**src/rtl/tick_timer_pkg.sv**
```systemverilog
// Shared clocking package: FSM encoding and tap-select width for the tick timer.
// No logic; no latency or flow-control concerns.
package tick_timer_pkg;
  localparam int SEL_W = 6;

  typedef enum logic [1:0] {
    IDLE = 2'd0,
    RUN  = 2'd1,
    FIN  = 2'd2
  } state_t;
endpackage

```
**src/rtl/tick_timer_if.sv**
```systemverilog
// Control/status bundle of the tick timer; master drives taps, select and commands.
// Pure wiring: no latency, no backpressure.
interface tick_timer_if import tick_timer_pkg::*; #(
  parameter int SIZE  = 36,
  parameter int CNT_W = 16
);
  logic [SIZE:0]      CLKS_in;
  logic [SEL_W-1:0]   SEL_in;
  logic [CNT_W-1:0]   LOAD_in;
  logic               START_in;
  logic               STOP_in;
  logic               TICK_out;
  logic               BUSY_out;
  logic               DONE_out;
  logic [CNT_W-1:0]   COUNT_out;

  modport master (
    output CLKS_in, SEL_in, LOAD_in, START_in, STOP_in,
    input  TICK_out, BUSY_out, DONE_out, COUNT_out
  );

  modport slave (
    input  CLKS_in, SEL_in, LOAD_in, START_in, STOP_in,
    output TICK_out, BUSY_out, DONE_out, COUNT_out
  );
endinterface

```
**src/rtl/tick_timer_tap_tick.sv**
```systemverilog
// Rising-edge detector on a selectable divider tap; tick lags the tap sample by 2 cycles.
// No backpressure: one-cycle pulse per tap rise, masked for 2 cycles after a select change.
module tap_tick import tick_timer_pkg::*; #(
  parameter int SIZE = 36
) (
  input  logic             CLK_in,
  input  logic             RST_in,
  input  logic [SIZE:0]    CLKS_in,
  input  logic [SEL_W-1:0] SEL_in,
  output logic             TICK_out
);
  logic [SEL_W-1:0] sel_q;
  logic [1:0]       sup_q;
  logic             tap_q;
  logic             prev_q;
  logic             tap_d;
  logic             tick_d;
  logic             sel_chg;

  assign sel_chg = (SEL_in != sel_q);

  // Tap 0 is the clock itself and out-of-range taps read as a flat low line.
  always_comb begin
    tap_d  = 1'b0;
    tick_d = 1'b0;
    if (sel_q != '0 && int'(sel_q) <= SIZE) begin
      tap_d = CLKS_in[sel_q];
    end
    // The two masked cycles cover the edge pair that mixes old- and new-tap samples.
    if (sup_q == 2'd0) begin
      tick_d = (sel_q == '0) ? 1'b1 : (tap_q & ~prev_q);
    end
  end

  always_ff @(posedge CLK_in) begin
    if (RST_in) begin
      sel_q    <= '0;
      sup_q    <= 2'd0;
      tap_q    <= 1'b0;
      prev_q   <= 1'b0;
      TICK_out <= 1'b0;
    end else begin
      sel_q    <= SEL_in;
      tap_q    <= tap_d;
      prev_q   <= tap_q;
      TICK_out <= tick_d;
      if (sel_chg) begin
        sup_q <= 2'd2;
      end else if (sup_q != 2'd0) begin
        sup_q <= sup_q - 2'd1;
      end
    end
  end
endmodule

```
**src/rtl/tick_timer.sv**
```systemverilog
// Down-counting tick timer: loads a count, decrements per tap tick, pulses DONE at zero.
// Status outputs are registered-state decodes; commands take effect at the next edge.
module tick_timer import tick_timer_pkg::*; #(
  parameter int SIZE  = 36,
  parameter int CNT_W = 16
) (
  input  logic        CLK_in,
  input  logic        RST_in,
  tick_timer_if.slave bus
);
  state_t           state_q;
  state_t           state_d;
  logic [CNT_W-1:0] cnt_q;
  logic [CNT_W-1:0] cnt_d;
  logic             tick;
  logic             start_go;

  tap_tick #(.SIZE(SIZE)) u_tap_tick (
    .CLK_in   (CLK_in),
    .RST_in   (RST_in),
    .CLKS_in  (bus.CLKS_in),
    .SEL_in   (bus.SEL_in),
    .TICK_out (tick)
  );

  assign start_go = bus.START_in & ~bus.STOP_in;

  always_comb begin
    state_d = state_q;
    cnt_d   = cnt_q;
    case (state_q)
      RUN: begin
        if (bus.STOP_in) begin
          state_d = IDLE;
        end else if (bus.START_in) begin
          if (bus.LOAD_in != '0) cnt_d = bus.LOAD_in;
          else                   state_d = FIN;
        end else if (tick && cnt_q != '0) begin
          cnt_d = cnt_q - CNT_W'(1);
          if (cnt_q == CNT_W'(1)) state_d = FIN;
        end
      end
      IDLE, FIN: begin
        // FIN always falls back to IDLE unless a start chains the next run.
        if (state_q == FIN) begin
          state_d = IDLE;
          cnt_d   = '0;
        end
        if (start_go) begin
          if (bus.LOAD_in != '0) begin
            cnt_d   = bus.LOAD_in;
            state_d = RUN;
          end else begin
            state_d = FIN;
          end
        end
      end
      default: state_d = IDLE;
    endcase
  end

  always_ff @(posedge CLK_in) begin
    if (RST_in) begin
      state_q <= IDLE;
      cnt_q   <= '0;
    end else begin
      state_q <= state_d;
      cnt_q   <= cnt_d;
    end
  end

  assign bus.TICK_out  = tick;
  assign bus.BUSY_out  = (state_q == RUN);
  assign bus.DONE_out  = (state_q == FIN);
  // A zero-load restart can reach FIN with a stale count; FIN always reports zero.
  assign bus.COUNT_out = (state_q == FIN) ? '0 : cnt_q;
endmodule

```
**src/flat_wrapper.sv**
```systemverilog
// flat-port wrapper written by rule: the top's interface ports become plain ports
module tick_timer_flat import tick_timer_pkg::*;
#(
  parameter int SIZE  = 36,
  parameter int CNT_W = 16
)
  (CLK_in, RST_in, bus_CLKS_in, bus_SEL_in, bus_LOAD_in, bus_START_in, bus_STOP_in, bus_TICK_out, bus_BUSY_out, bus_DONE_out, bus_COUNT_out);
  tick_timer_if #(.SIZE(SIZE), .CNT_W(CNT_W)) bus_i ();
  input  logic CLK_in;
  input  logic RST_in;
  input wire logic [$bits(bus_i.CLKS_in)-1:0] bus_CLKS_in;
  input wire logic [$bits(bus_i.SEL_in)-1:0] bus_SEL_in;
  input wire logic [$bits(bus_i.LOAD_in)-1:0] bus_LOAD_in;
  input wire logic [$bits(bus_i.START_in)-1:0] bus_START_in;
  input wire logic [$bits(bus_i.STOP_in)-1:0] bus_STOP_in;
  output wire logic [$bits(bus_i.TICK_out)-1:0] bus_TICK_out;
  output wire logic [$bits(bus_i.BUSY_out)-1:0] bus_BUSY_out;
  output wire logic [$bits(bus_i.DONE_out)-1:0] bus_DONE_out;
  output wire logic [$bits(bus_i.COUNT_out)-1:0] bus_COUNT_out;
  assign bus_i.CLKS_in = bus_CLKS_in;
  assign bus_i.SEL_in = bus_SEL_in;
  assign bus_i.LOAD_in = bus_LOAD_in;
  assign bus_i.START_in = bus_START_in;
  assign bus_i.STOP_in = bus_STOP_in;
  assign bus_TICK_out = bus_i.TICK_out;
  assign bus_BUSY_out = bus_i.BUSY_out;
  assign bus_DONE_out = bus_i.DONE_out;
  assign bus_COUNT_out = bus_i.COUNT_out;
  tick_timer #(.SIZE(SIZE), .CNT_W(CNT_W)) u_core (.CLK_in(CLK_in), .RST_in(RST_in), .bus(bus_i));
endmodule
```
**config.mk**
```make
export PLATFORM = ihp-sg13g2
export DESIGN_NAME = tick_timer_flat
export DESIGN_NICKNAME = d
export VERILOG_FILES = /design/src/rtl/tick_timer_pkg.sv /design/src/rtl/tick_timer_if.sv /design/src/rtl/tick_timer_tap_tick.sv /design/src/rtl/tick_timer.sv /design/src/flat_wrapper.sv
export SDC_FILE = /design/constraint.sdc
export NUM_CORES = 1
export LEC_CHECK = 0
export BUFFER_PORTS_ARGS = -buffer_cell sg13g2_buf_4
export CAP_MARGIN = 20
export CORE_UTILIZATION = 40
export CTS_BUF_LIST = sg13g2_buf_16
export DETAILED_ROUTE_END_ITERATION = 7
export GPL_ROUTABILITY_DRIVEN = 0
export HOLD_SLACK_MARGIN = 0.15
export SYNTH_ARGS = -nofsm -noshare
export SYNTH_HDL_FRONTEND = slang
export SYNTH_SLANG_ARGS = --single-unit
```
**constraint.sdc**
```tcl
create_clock -name CLK_in -period 2.6 [get_ports CLK_in]
set_clock_uncertainty 0.15 [all_clocks]
set_input_delay 0.26 -clock CLK_in [delete_from_list [all_inputs] [get_ports CLK_in]]
set_output_delay 0.26 -clock CLK_in [all_outputs]
set_load 0.05 [all_outputs]
```
**ihp-sg13g2_excerpts/config.mk**
```make
# Excerpt of ihp-sg13g2/config.mk
# The design's config.mk overrides what is set with ?=.
export DONT_USE_CELLS += \
sg13g2_lgcp_1 \
sg13g2_sighold \
sg13g2_slgcp_1 \
sg13g2_dfrbp_2
export IO_PLACER_V ?= Metal2
export IO_PLACER_H ?= Metal3
export MIN_ROUTING_LAYER    ?= Metal2
export MAX_ROUTING_LAYER    ?= Metal5
```
**ihp-sg13g2_excerpts/tech.lef**
```lef
# Excerpt of ihp-sg13g2/lef/sg13g2_tech.lef
LAYER Metal2
  TYPE ROUTING ;
  DIRECTION VERTICAL ;
  PITCH 0.48 ;
  WIDTH 0.20 ;
END Metal2
LAYER Metal3
  TYPE ROUTING ;
  DIRECTION HORIZONTAL ;
  PITCH 0.42 ;
  WIDTH 0.20 ;
END Metal3
LAYER Metal4
  TYPE ROUTING ;
  DIRECTION VERTICAL ;
  PITCH 0.48 ;
  WIDTH 0.20 ;
END Metal4
LAYER Metal5
  TYPE ROUTING ;
  DIRECTION HORIZONTAL ;
  PITCH 0.42 ;
  WIDTH 0.20 ;
END Metal5
# Excerpt of ihp-sg13g2/lef/sg13g2_stdcell.lef
SITE CoreSite
  CLASS CORE ;
  SIZE 0.48 BY 3.78 ;
END CoreSite
```
**ihp-sg13g2_excerpts/setRC.tcl**
```tcl
# Excerpt of ihp-sg13g2/setRC.tcl
# kohm/um and pF/um, for estimates until the routed wires are extracted.
set_layer_rc -layer Metal2 -resistance 2.53519E-03 -capacitance 1.69121E-04
set_layer_rc -layer Metal3 -resistance 1.54329E-03 -capacitance 1.82832E-04
set_layer_rc -layer Metal4 -resistance 6.31424E-04 -capacitance 1.66454E-04
set_layer_rc -layer Metal5 -resistance 6.84051E-04 -capacitance 8.57431E-05
set_wire_rc -signal -resistance 2.07259E-03 -capacitance 1.73072E-04
set_wire_rc -clock -resistance 2.48603E-03 -capacitance 1.44812E-04
```
**ihp-sg13g2_excerpts/cells.lib**
```liberty
/* An excerpt, not the whole library; the values are those that the flow read. Cells: for some kinds
   of gate, the type with the most instances after synthesis (run 1). Some cells of the worst setup
   path after synthesis (run 1) are included. Delay tables are given for some arcs of that path.
   Further tables are examples, with their first few index points only. Everything else is left out.
   */
/* ihp-sg13g2/lib/sg13g2_stdcell_typ_1p20V_25C.lib */
library (sg13g2_stdcell_typ_1p20V_25C) {
  delay_model : table_lookup;
  capacitive_load_unit (1,pf);
  leakage_power_unit : "1pW";
  time_unit : "1ns";
  voltage_unit : "1V";
  input_threshold_pct_fall : 50;
  input_threshold_pct_rise : 50;
  nom_temperature : 25;
  nom_voltage : 1.2;
  output_threshold_pct_fall : 50;
  output_threshold_pct_rise : 50;
  slew_lower_threshold_pct_fall : 20;
  slew_lower_threshold_pct_rise : 20;
  slew_upper_threshold_pct_fall : 80;
  slew_upper_threshold_pct_rise : 80;
  operating_conditions (sg13g2_stdcell_typ_1p20V_25C) {
    process : 1;
    temperature : 25;
    voltage : 1.2;
  }
  lu_table_template (TIMING_DELAY_7x7ds1) {
    variable_1 : input_net_transition;
    variable_2 : total_output_net_capacitance;
  }
  power_lut_template (passive_POWER_7x1ds1) {
    variable_1 : input_transition_time;
  }
  cell (sg13g2_a21oi_1) {
    area : 9.072;
    pin (Y) {
      direction : "output";
      function : "!((A1*A2)+B1)";
      timing () {
        related_pin : "A2";
        timing_sense : negative_unate;
        timing_type : combinational;
        cell_rise (TIMING_DELAY_7x7ds1) {
          index_1 ("0.0186, 0.0966, 0.174, 0.3294, 0.6408, 1.263, 2.5074");
          index_2 ("0.001, 0.0234, 0.039, 0.0648, 0.108, 0.18, 0.3");
          values ( \
            "0.0549455, 0.186451, 0.276798, 0.42621, 0.675843, 1.09195, 1.7847", \
            "0.0831245, 0.219637, 0.310125, 0.459486, 0.709508, 1.12567, 1.81979", \
            "0.100136, 0.247476, 0.338835, 0.488364, 0.738427, 1.15533, 1.84734", \
            "0.12236, 0.296557, 0.393826, 0.546295, 0.796906, 1.21322, 1.90683", \
            "0.149599, 0.375366, 0.487611, 0.654506, 0.914106, 1.33362, 2.02739", \
            "0.180584, 0.486707, 0.627909, 0.826543, 1.11728, 1.56075, 2.26428", \
            "0.221985, 0.635455, 0.826465, 1.08257, 1.43728, 1.94731, 2.70578" \
          );
        }
      }
    }
    pin (A1) {
      direction : "input";
      capacitance : 0.00301392;
      rise_capacitance : 0.00298592;
      fall_capacitance : 0.00304192;
    }
    pin (A2) {
      direction : "input";
      capacitance : 0.00304949;
      rise_capacitance : 0.00309582;
      fall_capacitance : 0.00300316;
    }
    pin (B1) {
      direction : "input";
      capacitance : 0.00287829;
      rise_capacitance : 0.0029488;
      fall_capacitance : 0.00280779;
    }
  }
  cell (sg13g2_buf_4) {
    area : 14.5152;
    pin (X) {
      direction : "output";
      function : "A";
      timing () {
        related_pin : "A";
        timing_sense : positive_unate;
        timing_type : combinational;
        cell_fall (TIMING_DELAY_7x7ds1) {
          index_1 ("0.0186, 0.0966, 0.174, 0.3294, 0.6408, 1.263, 2.5074");
          index_2 ("0.001, 0.0936, 0.156, 0.2592, 0.432, 0.72, 1.2");
          values ( \
            "0.0624446, 0.126646, 0.162059, 0.219971, 0.3164, 0.47678, 0.744084", \
            "0.0998451, 0.165055, 0.200625, 0.258456, 0.354944, 0.515315, 0.782426", \
            "0.124525, 0.191821, 0.227359, 0.285247, 0.381483, 0.541902, 0.809068", \
            "0.159644, 0.231784, 0.267445, 0.325087, 0.421314, 0.581694, 0.848629", \
            "0.206049, 0.287523, 0.324136, 0.381138, 0.476863, 0.636349, 0.903047", \
            "0.260422, 0.356317, 0.393672, 0.451581, 0.546171, 0.704788, 0.970741", \
            "0.316414, 0.433542, 0.476436, 0.536923, 0.632485, 0.792146, 1.05667" \
          );
        }
      }
    }
    pin (A) {
      direction : "input";
      capacitance : 0.00370215;
      rise_capacitance : 0.0038592;
      fall_capacitance : 0.00354511;
    }
  }
  cell (sg13g2_dfrbpq_1) {
    area : 48.9888;
    cell_leakage_power : 510.516;
    pin (Q) {
      direction : "output";
      function : "IQ";
    }
    pin (CLK) {
      direction : "input";
      capacitance : 0.00276968;
      rise_capacitance : 0.00296935;
      fall_capacitance : 0.00253673;
      internal_power () {
        rise_power (passive_POWER_7x1ds1) {
          index_1 ("0.0186, 0.0966");
          values ( \
            "0.0110468, 0.0106605" \
          );
        }
      }
    }
    pin (D) {
      direction : "input";
      capacitance : 0.00141962;
      rise_capacitance : 0.00140953;
      fall_capacitance : 0.00142972;
    }
    pin (RESET_B) {
      direction : "input";
      capacitance : 0.00508666;
      rise_capacitance : 0.00509659;
      fall_capacitance : 0.00507838;
    }
    ff (IQ,IQN) {
      clear : "RESET_B'";
      clocked_on : "CLK";
      next_state : "D";
    }
  }
  cell (sg13g2_nand2_1) {
    area : 7.2576;
    cell_leakage_power : 81.2456;
    pin (Y) {
      direction : "output";
      function : "!(A*B)";
    }
    pin (A) {
      direction : "input";
      capacitance : 0.00288593;
      rise_capacitance : 0.00292764;
      fall_capacitance : 0.00284422;
    }
    pin (B) {
      direction : "input";
      capacitance : 0.00297812;
      rise_capacitance : 0.00309603;
      fall_capacitance : 0.0028602;
    }
  }
  cell (sg13g2_nor2_1) {
    area : 7.2576;
    cell_leakage_power : 82.9235;
    pin (Y) {
      direction : "output";
      function : "!(A+B)";
    }
    pin (A) {
      direction : "input";
      capacitance : 0.00304068;
      rise_capacitance : 0.00301218;
      fall_capacitance : 0.00306918;
    }
    pin (B) {
      direction : "input";
      capacitance : 0.00291906;
      rise_capacitance : 0.00299277;
      fall_capacitance : 0.00284534;
    }
  }
  cell (sg13g2_o21ai_1) {
    area : 9.072;
    cell_leakage_power : 126.64;
    pin (Y) {
      direction : "output";
      function : "!((A1+A2)*B1)";
    }
    pin (A1) {
      direction : "input";
      capacitance : 0.00337155;
      rise_capacitance : 0.00346418;
      fall_capacitance : 0.00327892;
    }
    pin (A2) {
      direction : "input";
      capacitance : 0.0033406;
      rise_capacitance : 0.00352754;
      fall_capacitance : 0.00315366;
    }
    pin (B1) {
      direction : "input";
      capacitance : 0.00320963;
      rise_capacitance : 0.00329962;
      fall_capacitance : 0.00311964;
    }
  }
}
```
; ---- Cells and area after synthesis (run 1), for the excerpt's cell types
[synth_cell_usage]
columns = cell_type, n, area_um2
row1 = nor2_1, 32, 232.2
row2 = dfrbpq_1, 29, 1420.7
row3 = o21ai_1, 26, 235.9
row4 = nand2_1, 21, 152.4
row5 = a21oi_1, 20, 181.4
row6 = buf_4, 7, 101.6
row7 = types not in the excerpt (28), 174, 2178.6
row8 = total, 309, 4502.8

; ---- Cell delays on the worst setup path before layout (run 1)
; No wires, ideal clock.
[synth_path_start]
path_type = reg-to-reg
launch_clk_at_ns = 0.0000
[synth_path_arcs]
columns = cell_type, pins, edge_in_out, input_transition_ns, fanout, output_load_pF, arc_delay_ns, t_out_ns
row1 = dfrbpq_1, CLK to Q, rise to fall, 0.0000, 1, 0.0168, 0.1839, 0.1839
row2 = buf_16, A to X, fall to fall, 0.0597, 9, 0.0318, 0.0882, 0.2720
row3 = nor4_2, A to Y, fall to rise, 0.0233, 7, 0.0233, 0.2465, 0.5186
row4 = nand4_1, C to Y, rise to fall, 0.2558, 1, 0.0036, 0.1595, 0.6781
row5 = buf_4, A to X, fall to fall, 0.1052, 7, 0.0209, 0.1166, 0.7947
row6 = a221oi_1, B2 to Y, fall to rise, 0.0336, 5, 0.0138, 0.2271, 1.0219
row7 = a21o_1, B1 to X, rise to rise, 0.2391, 1, 0.0033, 0.1280, 1.1499
row8 = o21ai_1, B1 to Y, rise to fall, 0.0365, 1, 0.0030, 0.0442, 1.1941
row9 = a21oi_1, A2 to Y, fall to rise, 0.0460, 1, 0.0014, 0.0673, 1.2613
[synth_path_end]
arrival_ns = 1.2613
required_time_ns = 2.3238
setup_slack_ns = 1.0624

==> results.json, run 1 <==
{
  "cts_root_buf": "buf_16",
  "clock.fmax_mhz": 527,
  "whs_endpoint": "u_core.u_tap_tick.sup_q[0]$_SDFFE_PP0P_",
  "swShare": 0.226,
  "internal_power_mw": 1.32,
  "synth_seq_cells": 29,
  "yosys.cell_types.count": 34,
  "cp_data_arrival_time_ps": 1770,
  "ant_nets": 0,
  "finalCritPeriodShare": 0.730,
  "cts_buffers": 9,
  "final_cell_mix": "buf_4 (80), nor2_1 (32), dfrbpq_1 (29), tiehi (29), nor2b_1 (27)",
  "crit_type": "register to register",
  "syn-cell-area_um2": 4500,
  "io_buffers": 80,
  "worstMarginPinSlew_ps": 400,
  "critPathMaxStageDelay_ps": 390,
  "start_kind": "register",
  "hpwl_um": 9040,
  "die_y_um": 141,
  "routedWlPerCell_um": 25.8,
  "cts_hold_buffers": 10,
  "timing.hold.ws_ps": 148,
  "r2r_start": "u_core.cnt_q[4]$_SDFFE_PP0P_",
  "drive_gt1_frac": 0.215,
  "drtIter0Drc": 221,
  "required_ps": 2480,
  "yosysSeqAreaShare": 0.316,
  "cts_max_path_buffers": 2,
  "p_seq_frac": 0.390,
  "cpMaxStageDelayCell": "nor4_2",
  "power.switching_mw": 0.387,
  "min_from": "u_core.u_tap_tick.sup_q[1]$_SDFFE_PP0P_",
  "initial_core_util": 0.418,
  "setup_violations": 0,
  "gr-total-overflow": 0,
  "crit_path_end_kind": "register",
  "syn2layout_area_growth_pct": 40.8,
  "r2r_slack_ps": 700,
  "finalWirelength_um": 11400,
  "hold_violations": 0,
  "peakVddDrop_mv": 3.28,
  "filler_cell_count": 610,
  "syn_avg_cell_area_um2": 14.6,
  "clk_pin_slew_ps": 20,
  "dieWidth_um": 141,
  "cap_viol_max_count": 0,
  "first_pass_iters": 4,
  "grt_max_degree": 9,
  "antennaDiodeCount": 0,
  "slew_viol_final": 0,
  "rsz0062_at_grt": "no",
  "cts_sinks": 29,
  "finalNonFillerCells": 441,
  "layout.nets": 503,
  "rr_endpoint": "u_core.cnt_q[4]$_SDFFE_PP0P_",
  "htree_levels": 3,
  "drv_fanout": 0,
  "ff2ff_path_depth": 8,
  "dp_cells": 419,
  "startpoint": "u_core.cnt_q[4]$_SDFFE_PP0P_",
  "place_ws_ps": 728,
  "final_common_cell": "buf_4",
  "cp_cell_sequence": "nor4_2, nand4_1, buf_1, a22oi_1, buf_1, mux2_1, nor2_1, nor3_1",
  "pwr-share-comb": 0.211,
  "clock_latency_ps": 160,
  "core_area_um2": 10800,
  "die_area_um2": 19900,
  "postCtsSetupBuffers": 0,
  "tns_ps": 0,
  "cts_resized": 0,
  "relSlewSlack": 0.840,
  "first_global_vias": 2724,
  "regArea_um2": 1420,
  "p_clk_frac": 0.399,
  "drt-vias-per-instance": 6.11,
  "fin_ws_ps": 703,
  "route.detailed.drc": 0,
  "grt_pass1_wl_um": 17900,
  "min_path_type": "register to register",
  "final_core_util": 0.588,
  "crit_path_frequent_cell": "buf_1",
  "antenna_found_initial": 0,
  "cts_tree": "built",
  "crit_fanout": 8,
  "period_minus_slack_ps": 1900,
  "p_per_area_nw_per_um2": 270,
  "tap_cells": 0,
  "p_leak_nw": 320,
  "rows": 27,
  "whs_path_depth": 1,
  "io_pins": 82,
  "postSynthCellCount": 309,
  "grt_usage": 0.0807,
  "outcome": "completed",
  "vias": 2693,
  "multiInputGateArea_um2": 2750,
  "yosysWarnings": 1
}
-- power groups by stage --
stage	logic, mW	clock network [mW]	registers (mW)
global placement	0.345	0	0.671
floorplan	0.240	0	0.664
finish	0.361	0.682	0.668
global route	0.393	0.711	0.672
CTS	0.360	0.690	0.668
detailed placement	0.349	0	0.672
-- through the flow --
step | total power [mW] | cell area, um^2
after global placement | 1.02 | 5750
after detailed placement | 1.02 | 5750
after global routing | 1.78 | 6340
after floorplan | 0.904 | 4710
final | 1.71 | 6340
after CTS | 1.72 | 6340
-- per-layer routing --
metal   vias to the layer above  routed length [um]  track usage
Metal1                     1391                   -            -
Metal2                     1183                5810        0.210
Metal3                      116                4870        0.120
Metal4                        3                 702      0.00328
Metal5                        -                  16            0
-- critical path: cells and delay by family (launching register included) --
family	cells	cell delay (ps)
and+or+nand+nor	4	660
buffers and inverters	2	380
DFF	1	240
AOI/OAI and AO/OA	1	140
muxes	1	200
-- synthesized netlist by cell type, drive strengths merged --
master	count	area, um^2
nor2	32	232
dfrbpq	29	1420
nand3b	1	12.7
or2	4	38.1
a22oi	14	152
a221oi	13	189
and3	3	38.1
xor2	5	72.6
o21ai	26	236
and2	7	63.5
xnor2	9	131
nand4	6	65.3
nand2	22	163
or4	2	30.8
nand2b	10	90.7
tiehi	1	7.26
nor3	12	109
nor4	12	163
dlygate4sd1	1	14.5
nor2b	27	245
mux4	8	305
a21oi	20	181
mux2	7	127
a21o	3	38.1
buf	22	281
nand3	7	63.5
inv	6	32.7
-- final cells by class --
type,count,area share
clock buffers,9,0.0644
clock inverters,3,0.00258
inverters,6,0.00515
multi-input cells,250,0.433
flip-flops and latches,29,0.224
tie cells,29,0.0332
repair buffers,115,0.237
-- worst max-delay path by stage --
stage          slack [ps]                             to  cells past startpoint
5_1_grt               600   u_core.cnt_q[4]$_SDFFE_PP0P_                      8
3_3_place_gp          740  u_core.cnt_q[13]$_SDFFE_PP0P_                      8
3_5_place_dp          730   u_core.cnt_q[4]$_SDFFE_PP0P_                      8
2_1_floorplan        1060   u_core.cnt_q[3]$_SDFFE_PP0P_                      8
4_1_cts               730               bus_COUNT_out[3]                      7
6_report              700   u_core.cnt_q[4]$_SDFFE_PP0P_                      8
-- kinds of logic after synthesis --
logic type             share of synthesized area
buffers and inverters                     0.0729
multiplexers                              0.0959
flip-flops                                 0.316
AND/OR/NAND/NOR                            0.292
other                                    0.00161
XOR/XNOR                                  0.0451
AO/OA/AOI/OAI                              0.177
-- sequential cells by signal, indices dropped and copies added (netlist names) --
| signal | flops |
|---|---|
| u_core.u_tap_tick.sel_q | 6 |
| u_core.u_tap_tick.tap_q | 1 |
| u_core.cnt_q | 16 |
| u_core.state_q | 2 |
| u_core.u_tap_tick.TICK_out | 1 |
| u_core.u_tap_tick.prev_q | 1 |
| u_core.u_tap_tick.sup_q | 2 |
No activity file was read; power rests on OpenSTA's default activity.
==> inputs of run 2 (changes only) <==
- ABC_AREA: default -> 1
- PLACE_DENSITY: default -> 0.66
- clock period: 2.6 -> 1.6 ns (I/O delays scaled with it)
==> results.json, run 2 <==
{
  "cts_max_path_buffers": 2,
  "yosysSeqAreaShare": 0.306,
  "period_minus_slack_ps": 1470,
  "die_y_um": 143,
  "largestRegisters": "u_core.cnt_q: 16 flops, u_core.u_tap_tick.sel_q: 6 flops",
  "cts_sinks": 29,
  "yosysWarnings": 1,
  "gr-total-overflow": 0,
  "htree_levels": 3,
  "worstMarginPinSlew_ps": 292,
  "ff2ff_path_depth": 11,
  "syn-cell-area_um2": 4640,
  "io_pins": 82,
  "cts_root_buf": "buf_16",
  "hpwl_um": 9860,
  "synth_top_cell_by_area": "dfrbpq_1",
  "antennaDiodeCount": 0,
  "dr.max_layer_used": "Metal4",
  "required_ps": 1490,
  "crit_path_end_kind": "register",
  "place_ws_ps": 82.2,
  "clk_pin_slew_ps": 20,
  "finalWirelength_um": 12200,
  "postSynthCellCount": 404,
  "final_cell_mix": "buf_4 (81), nor2_1 (70), nand2_1 (57), inv_1 (42), a21oi_1 (42)",
  "synth_area_leaders": "dfrbpq_1 (31%), nor2_1 (11%), nand2_1 (9.1%), a21oi_1 (8.2%), o21ai_1 (7.2%)",
  "relSlewSlack": 0.883,
  "clock_latency_ps": 160,
  "die_area_um2": 20400,
  "dieWidth_um": 143,
  "metal2Wirelength_um": 6760,
  "filler_cell_count": 662,
  "syn_avg_cell_area_um2": 11.5,
  "min_path_type": "register to register",
  "drt-vias-per-instance": 5.55,
  "route.metal3.wl_um": 4930,
  "whs_endpoint": "u_core.u_tap_tick.sup_q[0]$_SDFFE_PP0P_",
  "first_global_vias": 3066,
  "layout.nets": 614,
  "initial_core_util": 0.409,
  "finalCritPeriodShare": 0.919,
  "setup_violations": 0,
  "core_area_um2": 11300,
  "route.detailed.drc": 0,
  "drv_fanout": 0,
  "io_buffers": 81,
  "rsz0062_at_grt": "yes",
  "tap_cells": 0,
  "final_core_util": 0.592,
  "start_kind": "register",
  "p_leak_nw": 332,
  "r2r_start": "u_core.cnt_q[4]$_SDFFE_PP0P_",
  "fin_ws_ps": 130,
  "route.metal4.wl_um": 489,
  "cts_buffers": 9,
  "drtIter0Drc": 305,
  "cp_data_arrival_time_ps": 1360,
  "vias": 3062,
  "drive_gt1_frac": 0.203,
  "routedWlPerCell_um": 22.1,
  "design_area_um2": 6700,
  "ant_nets": 0,
  "finalPower_mw": 3.17,
  "p_per_area_nw_per_um2": 473,
  "slew_viol_final": 0,
  "synth_flop_cell": "dfrbpq_1",
  "largest_reg_flops": 16,
  "crit_fanout": 7,
  "syn2layout_area_growth_pct": 44.6,
  "first_pass_iters": 5,
  "crit_type": "register to register",
  "regMostFlops": "u_core.cnt_q",
  "whs_path_depth": 1,
  "grt_usage": 0.0842,
  "rows": 28,
  "synth_seq_cells": 29,
  "cap_viol_max_count": 0,
  "min_from": "u_core.u_tap_tick.sup_q[1]$_SDFFE_PP0P_",
  "outcome": "completed",
  "r2r_slack_ps": 130,
  "rr_endpoint": "u_core.cnt_q[1]$_SDFFE_PP0P_",
  "cts_tree": "built",
  "post_dp_cell_area_um2": 6090,
  "hold_violations": 0,
  "grt_pass1_wl_um": 19100,
  "final_common_cell": "buf_4",
  "synth_most_common_cell": "nor2_1",
  "peakVddDrop_mv": 7.15,
  "timing.hold.ws_ps": 155,
  "synth_commonest_cells": "nor2_1 (70), nand2_1 (58), a21oi_1 (42)",
  "clock.fmax_mhz": 680,
  "yosys.cell_types.count": 30,
  "synth_top_area_frac": 0.306,
  "antenna_found_initial": 0,
  "grt_max_degree": 9
}
## run 2: changes by cell type in the layout (fill, tap and decap cells not counted), moves of 13 or more
cell,before,now
a221oi_1,13,0
nand2_1,21,57
a21oi_1,20,42
inv_1,9,42
nor2_1,32,70
nor2b_1,27,12
nand3_1,7,23
## run 2: how the worst max path moves through the flow
| stage | start | to |
|---|---|---|
| floorplan | u_core.state_q[0]$_SDFFE_PP0P_ | u_core.cnt_q[5]$_SDFFE_PP0P_ |
| global placement | u_core.cnt_q[4]$_SDFFE_PP0P_ | u_core.cnt_q[15]$_SDFFE_PP0P_ |
| detailed placement | u_core.cnt_q[4]$_SDFFE_PP0P_ | u_core.cnt_q[10]$_SDFFE_PP0P_ |
| CTS | u_core.cnt_q[4]$_SDFFE_PP0P_ | u_core.cnt_q[13]$_SDFFE_PP0P_ |
| global route | u_core.cnt_q[4]$_SDFFE_PP0P_ | u_core.cnt_q[15]$_SDFFE_PP0P_ |
| finish | u_core.cnt_q[4]$_SDFFE_PP0P_ | u_core.cnt_q[1]$_SDFFE_PP0P_ |
## run 2: kinds of logic after synthesis
| family | count (synthesis) | synth area share |
|---|---|---|
| other | 1 | 0.00157 |
| xor gates and xnor gates | 8 | 0.0251 |
| and+or+nand+nor | 212 | 0.380 |
| buffers and inverters | 57 | 0.0889 |
| AOI/OAI and AO/OA | 97 | 0.198 |
| DFF | 29 | 0.306 |
## run 2: critical path: stages, from the launching register on
cell and delay (ps):
dfrbpq_1 200, nor2_1 110, nand2_2 110, nor3_2 140
nand3_1 100, nand2_1 70, nand2_2 50, nand2_2 80
inv_8 50, buf_2 110, o21ai_1 120, nor2_1 60
## run 2: stage by stage
step           cells  TNS, ps
3_5_place_dp     528        0
2_1_floorplan    432        0
6_report         552        0
4_1_cts          549        0
3_3_place_gp     528        0
5_1_grt          552    -25.7
## run 2: layout make-up
cell class	count	area, um^2	area share
multi-input cells	317	2800	0.418
repair buffers	124	1610	0.240
clock inverters	3	16.3	0.00244
inverters	41	238	0.0355
flip-flops and latches	29	1420	0.212
tie cells	29	210	0.0314
clock buffers	9	408	0.0609
## run 2: per-layer routing
layer	GRT usage	vias to the layer above
Metal3	0.124	107
Metal5	0	-
Metal4	0.00115	0
Metal1	-	1625
Metal2	0.223	1330
## run 2: repair_timing
action / CTS / global route
setup endpoints to repair: 0 / 16
setup buffers: 0 / 3
endpoints found under the hold margin: 10 / 0
hold buffers: 9 / 0
gates resized for setup: 0 / 5
## run 2: where the power goes
part	internal [mW]	switching, mW
logic	0.391	0.537
clock network	0.820	0.280
registers	1.09	0.0532
total	2.30	0.871
==> inputs of run 3 (changes only) <==
- RECOVER_POWER: default -> 50
==> results.json, run 3 (same netlist as run 2, synthesis figures left out) <==
{
  "cts_max_path_buffers": 2,
  "worstMarginPinSlew_ps": 271,
  "rsz0062_at_grt": "yes",
  "post_dp_cell_area_um2": 6090,
  "first_global_vias": 3066,
  "antennaDiodeCount": 0,
  "cts_sinks": 29,
  "finalWirelength_um": 12200,
  "grt_max_degree": 9,
  "clk_pin_slew_ps": 20,
  "swShare": 0.275,
  "min_from": "u_core.u_tap_tick.sup_q[1]$_SDFFE_PP0P_",
  "min_path_type": "register to register",
  "clock.fmax_mhz": 680,
  "route.detailed.drc": 0,
  "largestRegisters": "u_core.cnt_q: 16 flops, u_core.u_tap_tick.sel_q: 6 flops",
  "initial_core_util": 0.409,
  "first_pass_iters": 5,
  "r2r_start": "u_core.cnt_q[0]$_SDFFE_PP0P_",
  "p_clk_frac": 0.349,
  "regMostFlops": "u_core.cnt_q",
  "critPathMaxStageDelay_ps": 230,
  "die_y_um": 143,
  "design_area_um2": 6640,
  "drtIter0Drc": 305,
  "internal_power_mw": 2.28,
  "route.metal4.wl_um": 480,
  "rr_endpoint": "u_core.cnt_q[15]$_SDFFE_PP0P_",
  "outcome": "completed",
  "gr-total-overflow": 0,
  "finalPower_mw": 3.15,
  "regArea_um2": 1420,
  "peakVddDrop_mv": 7.13,
  "dp_cells": 528,
  "slew_viol_final": 0,
  "crit_fanout": 7,
  "syn2layout_area_growth_pct": 43.2,
  "hpwl_um": 9860,
  "power.switching_mw": 0.866,
  "cts_tree": "built",
  "clock_latency_ps": 160,
  "tap_cells": 0,
  "timing.hold.ws_ps": 156,
  "io_buffers": 81,
  "ff2ff_path_depth": 11,
  "antenna_found_initial": 0,
  "pwr-share-comb": 0.289,
  "hold_violations": 0,
  "largest_reg_flops": 16,
  "core_area_um2": 11300,
  "start_kind": "register",
  "final_common_cell": "buf_4",
  "io_pins": 82,
  "cts_root_buf": "buf_16",
  "cpMaxStageDelayCell": "dfrbpq_1",
  "routedWlPerCell_um": 22.0,
  "cp_cell_sequence": "nor2_2, inv_2, nor3_2, buf_8, buf_1, nand2_1, inv_1, a21oi_1, a21oi_1, nor3_1, nor2_1",
  "dieWidth_um": 143,
  "p_per_area_nw_per_um2": 474,
  "ant_nets": 0,
  "whs_path_depth": 1,
  "grt_usage": 0.0842,
  "rows": 28,
  "drt-vias-per-instance": 5.54,
  "cts_buffers": 9,
  "layout.nets": 614,
  "cp_data_arrival_time_ps": 1350,
  "relSlewSlack": 0.892,
  "crit_type": "register to register",
  "vias": 3059,
  "period_minus_slack_ps": 1470,
  "filler_cell_count": 669,
  "setup_violations": 0,
  "die_area_um2": 20400,
  "crit_path_frequent_cell": "a21oi_1",
  "cap_viol_max_count": 0,
  "r2r_slack_ps": 130,
  "p_leak_nw": 334,
  "crit_path_end_kind": "register",
  "metal2Wirelength_um": 6740,
  "drv_fanout": 0,
  "htree_levels": 3,
  "whs_endpoint": "u_core.u_tap_tick.sup_q[0]$_SDFFE_PP0P_",
  "finalNonFillerCells": 552,
  "multiInputGateArea_um2": 2800,
  "required_ps": 1480,
  "finalCritPeriodShare": 0.920,
  "crit_family": "simple AND/OR/NAND/NOR gates",
  "route.metal3.wl_um": 4900,
  "final_cell_mix": "buf_4 (72), nor2_1 (70), nand2_1 (57), inv_1 (42), a21oi_1 (42)",
  "p_seq_frac": 0.363,
  "grt_pass1_wl_um": 19100,
  "cp_num_buf_inv": 4,
  "drive_gt1_frac": 0.187
}
## run 3: cell count changes in the layout (fill, tap and decap cells not counted)
cell / previous run / this run
buf_1: 27 / 36
buf_4: 81 / 72
## run 3: stage by stage
step           setup WS, ps   util  TNS [ps]
2_1_floorplan          82.6      -         0
3_3_place_gp           98.8  0.537         0
3_5_place_dp           82.2  0.537         0
4_1_cts                47.6  0.588         0
5_1_grt               -25.7  0.586     -25.7
6_report                129  0.586         0
## run 3: routing by layer
metal | track usage | part of all wire | vias to the layer above
Metal5 | 0 | 0.0020 | -
Metal4 | 0.00115 | 0.039 | 4
Metal3 | 0.124 | 0.40 | 108
Metal2 | 0.223 | 0.55 | 1323
Metal1 | - | - | 1624
## run 3: timing repair
action | in CTS | in global routing
setup buffers | 0 | 3
setup endpoints to repair | 0 | 16
gates resized for setup | 0 | 5
hold buffers | 9 | 0
hold endpoints to repair | 10 | 0
## run 3: worst max-delay path by stage
stage	from	endpoint	slack, ps	cells past startpoint
finish	u_core.cnt_q[0]$_SDFFE_PP0P_	u_core.cnt_q[15]$_SDFFE_PP0P_	130	11
global route	u_core.cnt_q[4]$_SDFFE_PP0P_	u_core.cnt_q[15]$_SDFFE_PP0P_	-30	11
CTS	u_core.cnt_q[4]$_SDFFE_PP0P_	u_core.cnt_q[13]$_SDFFE_PP0P_	50	10
detailed placement	u_core.cnt_q[4]$_SDFFE_PP0P_	u_core.cnt_q[10]$_SDFFE_PP0P_	80	10
global placement	u_core.cnt_q[4]$_SDFFE_PP0P_	u_core.cnt_q[15]$_SDFFE_PP0P_	100	11
floorplan	u_core.state_q[0]$_SDFFE_PP0P_	u_core.cnt_q[5]$_SDFFE_PP0P_	80	8
## run 3: layout make-up
class / count / share of cell area
multi-input combinational: 317 / 0.422
inverter: 41 / 0.0358
clock inverter: 3 / 0.00246
sequential: 29 / 0.214
clock buffer: 9 / 0.0615
timing repair buffer: 124 / 0.233
tie: 29 / 0.0317
## run 3: power groups by stage
stage | Sequential [mW] | Combinational (mW) | Clock, mW
after floorplan | 1.13 | 0.577 | 0
after global placement | 1.15 | 0.865 | 0
after detailed placement | 1.15 | 0.873 | 0
after CTS | 1.14 | 0.896 | 1.11
after global routing | 1.15 | 1.00 | 1.15
final | 1.14 | 0.909 | 1.10
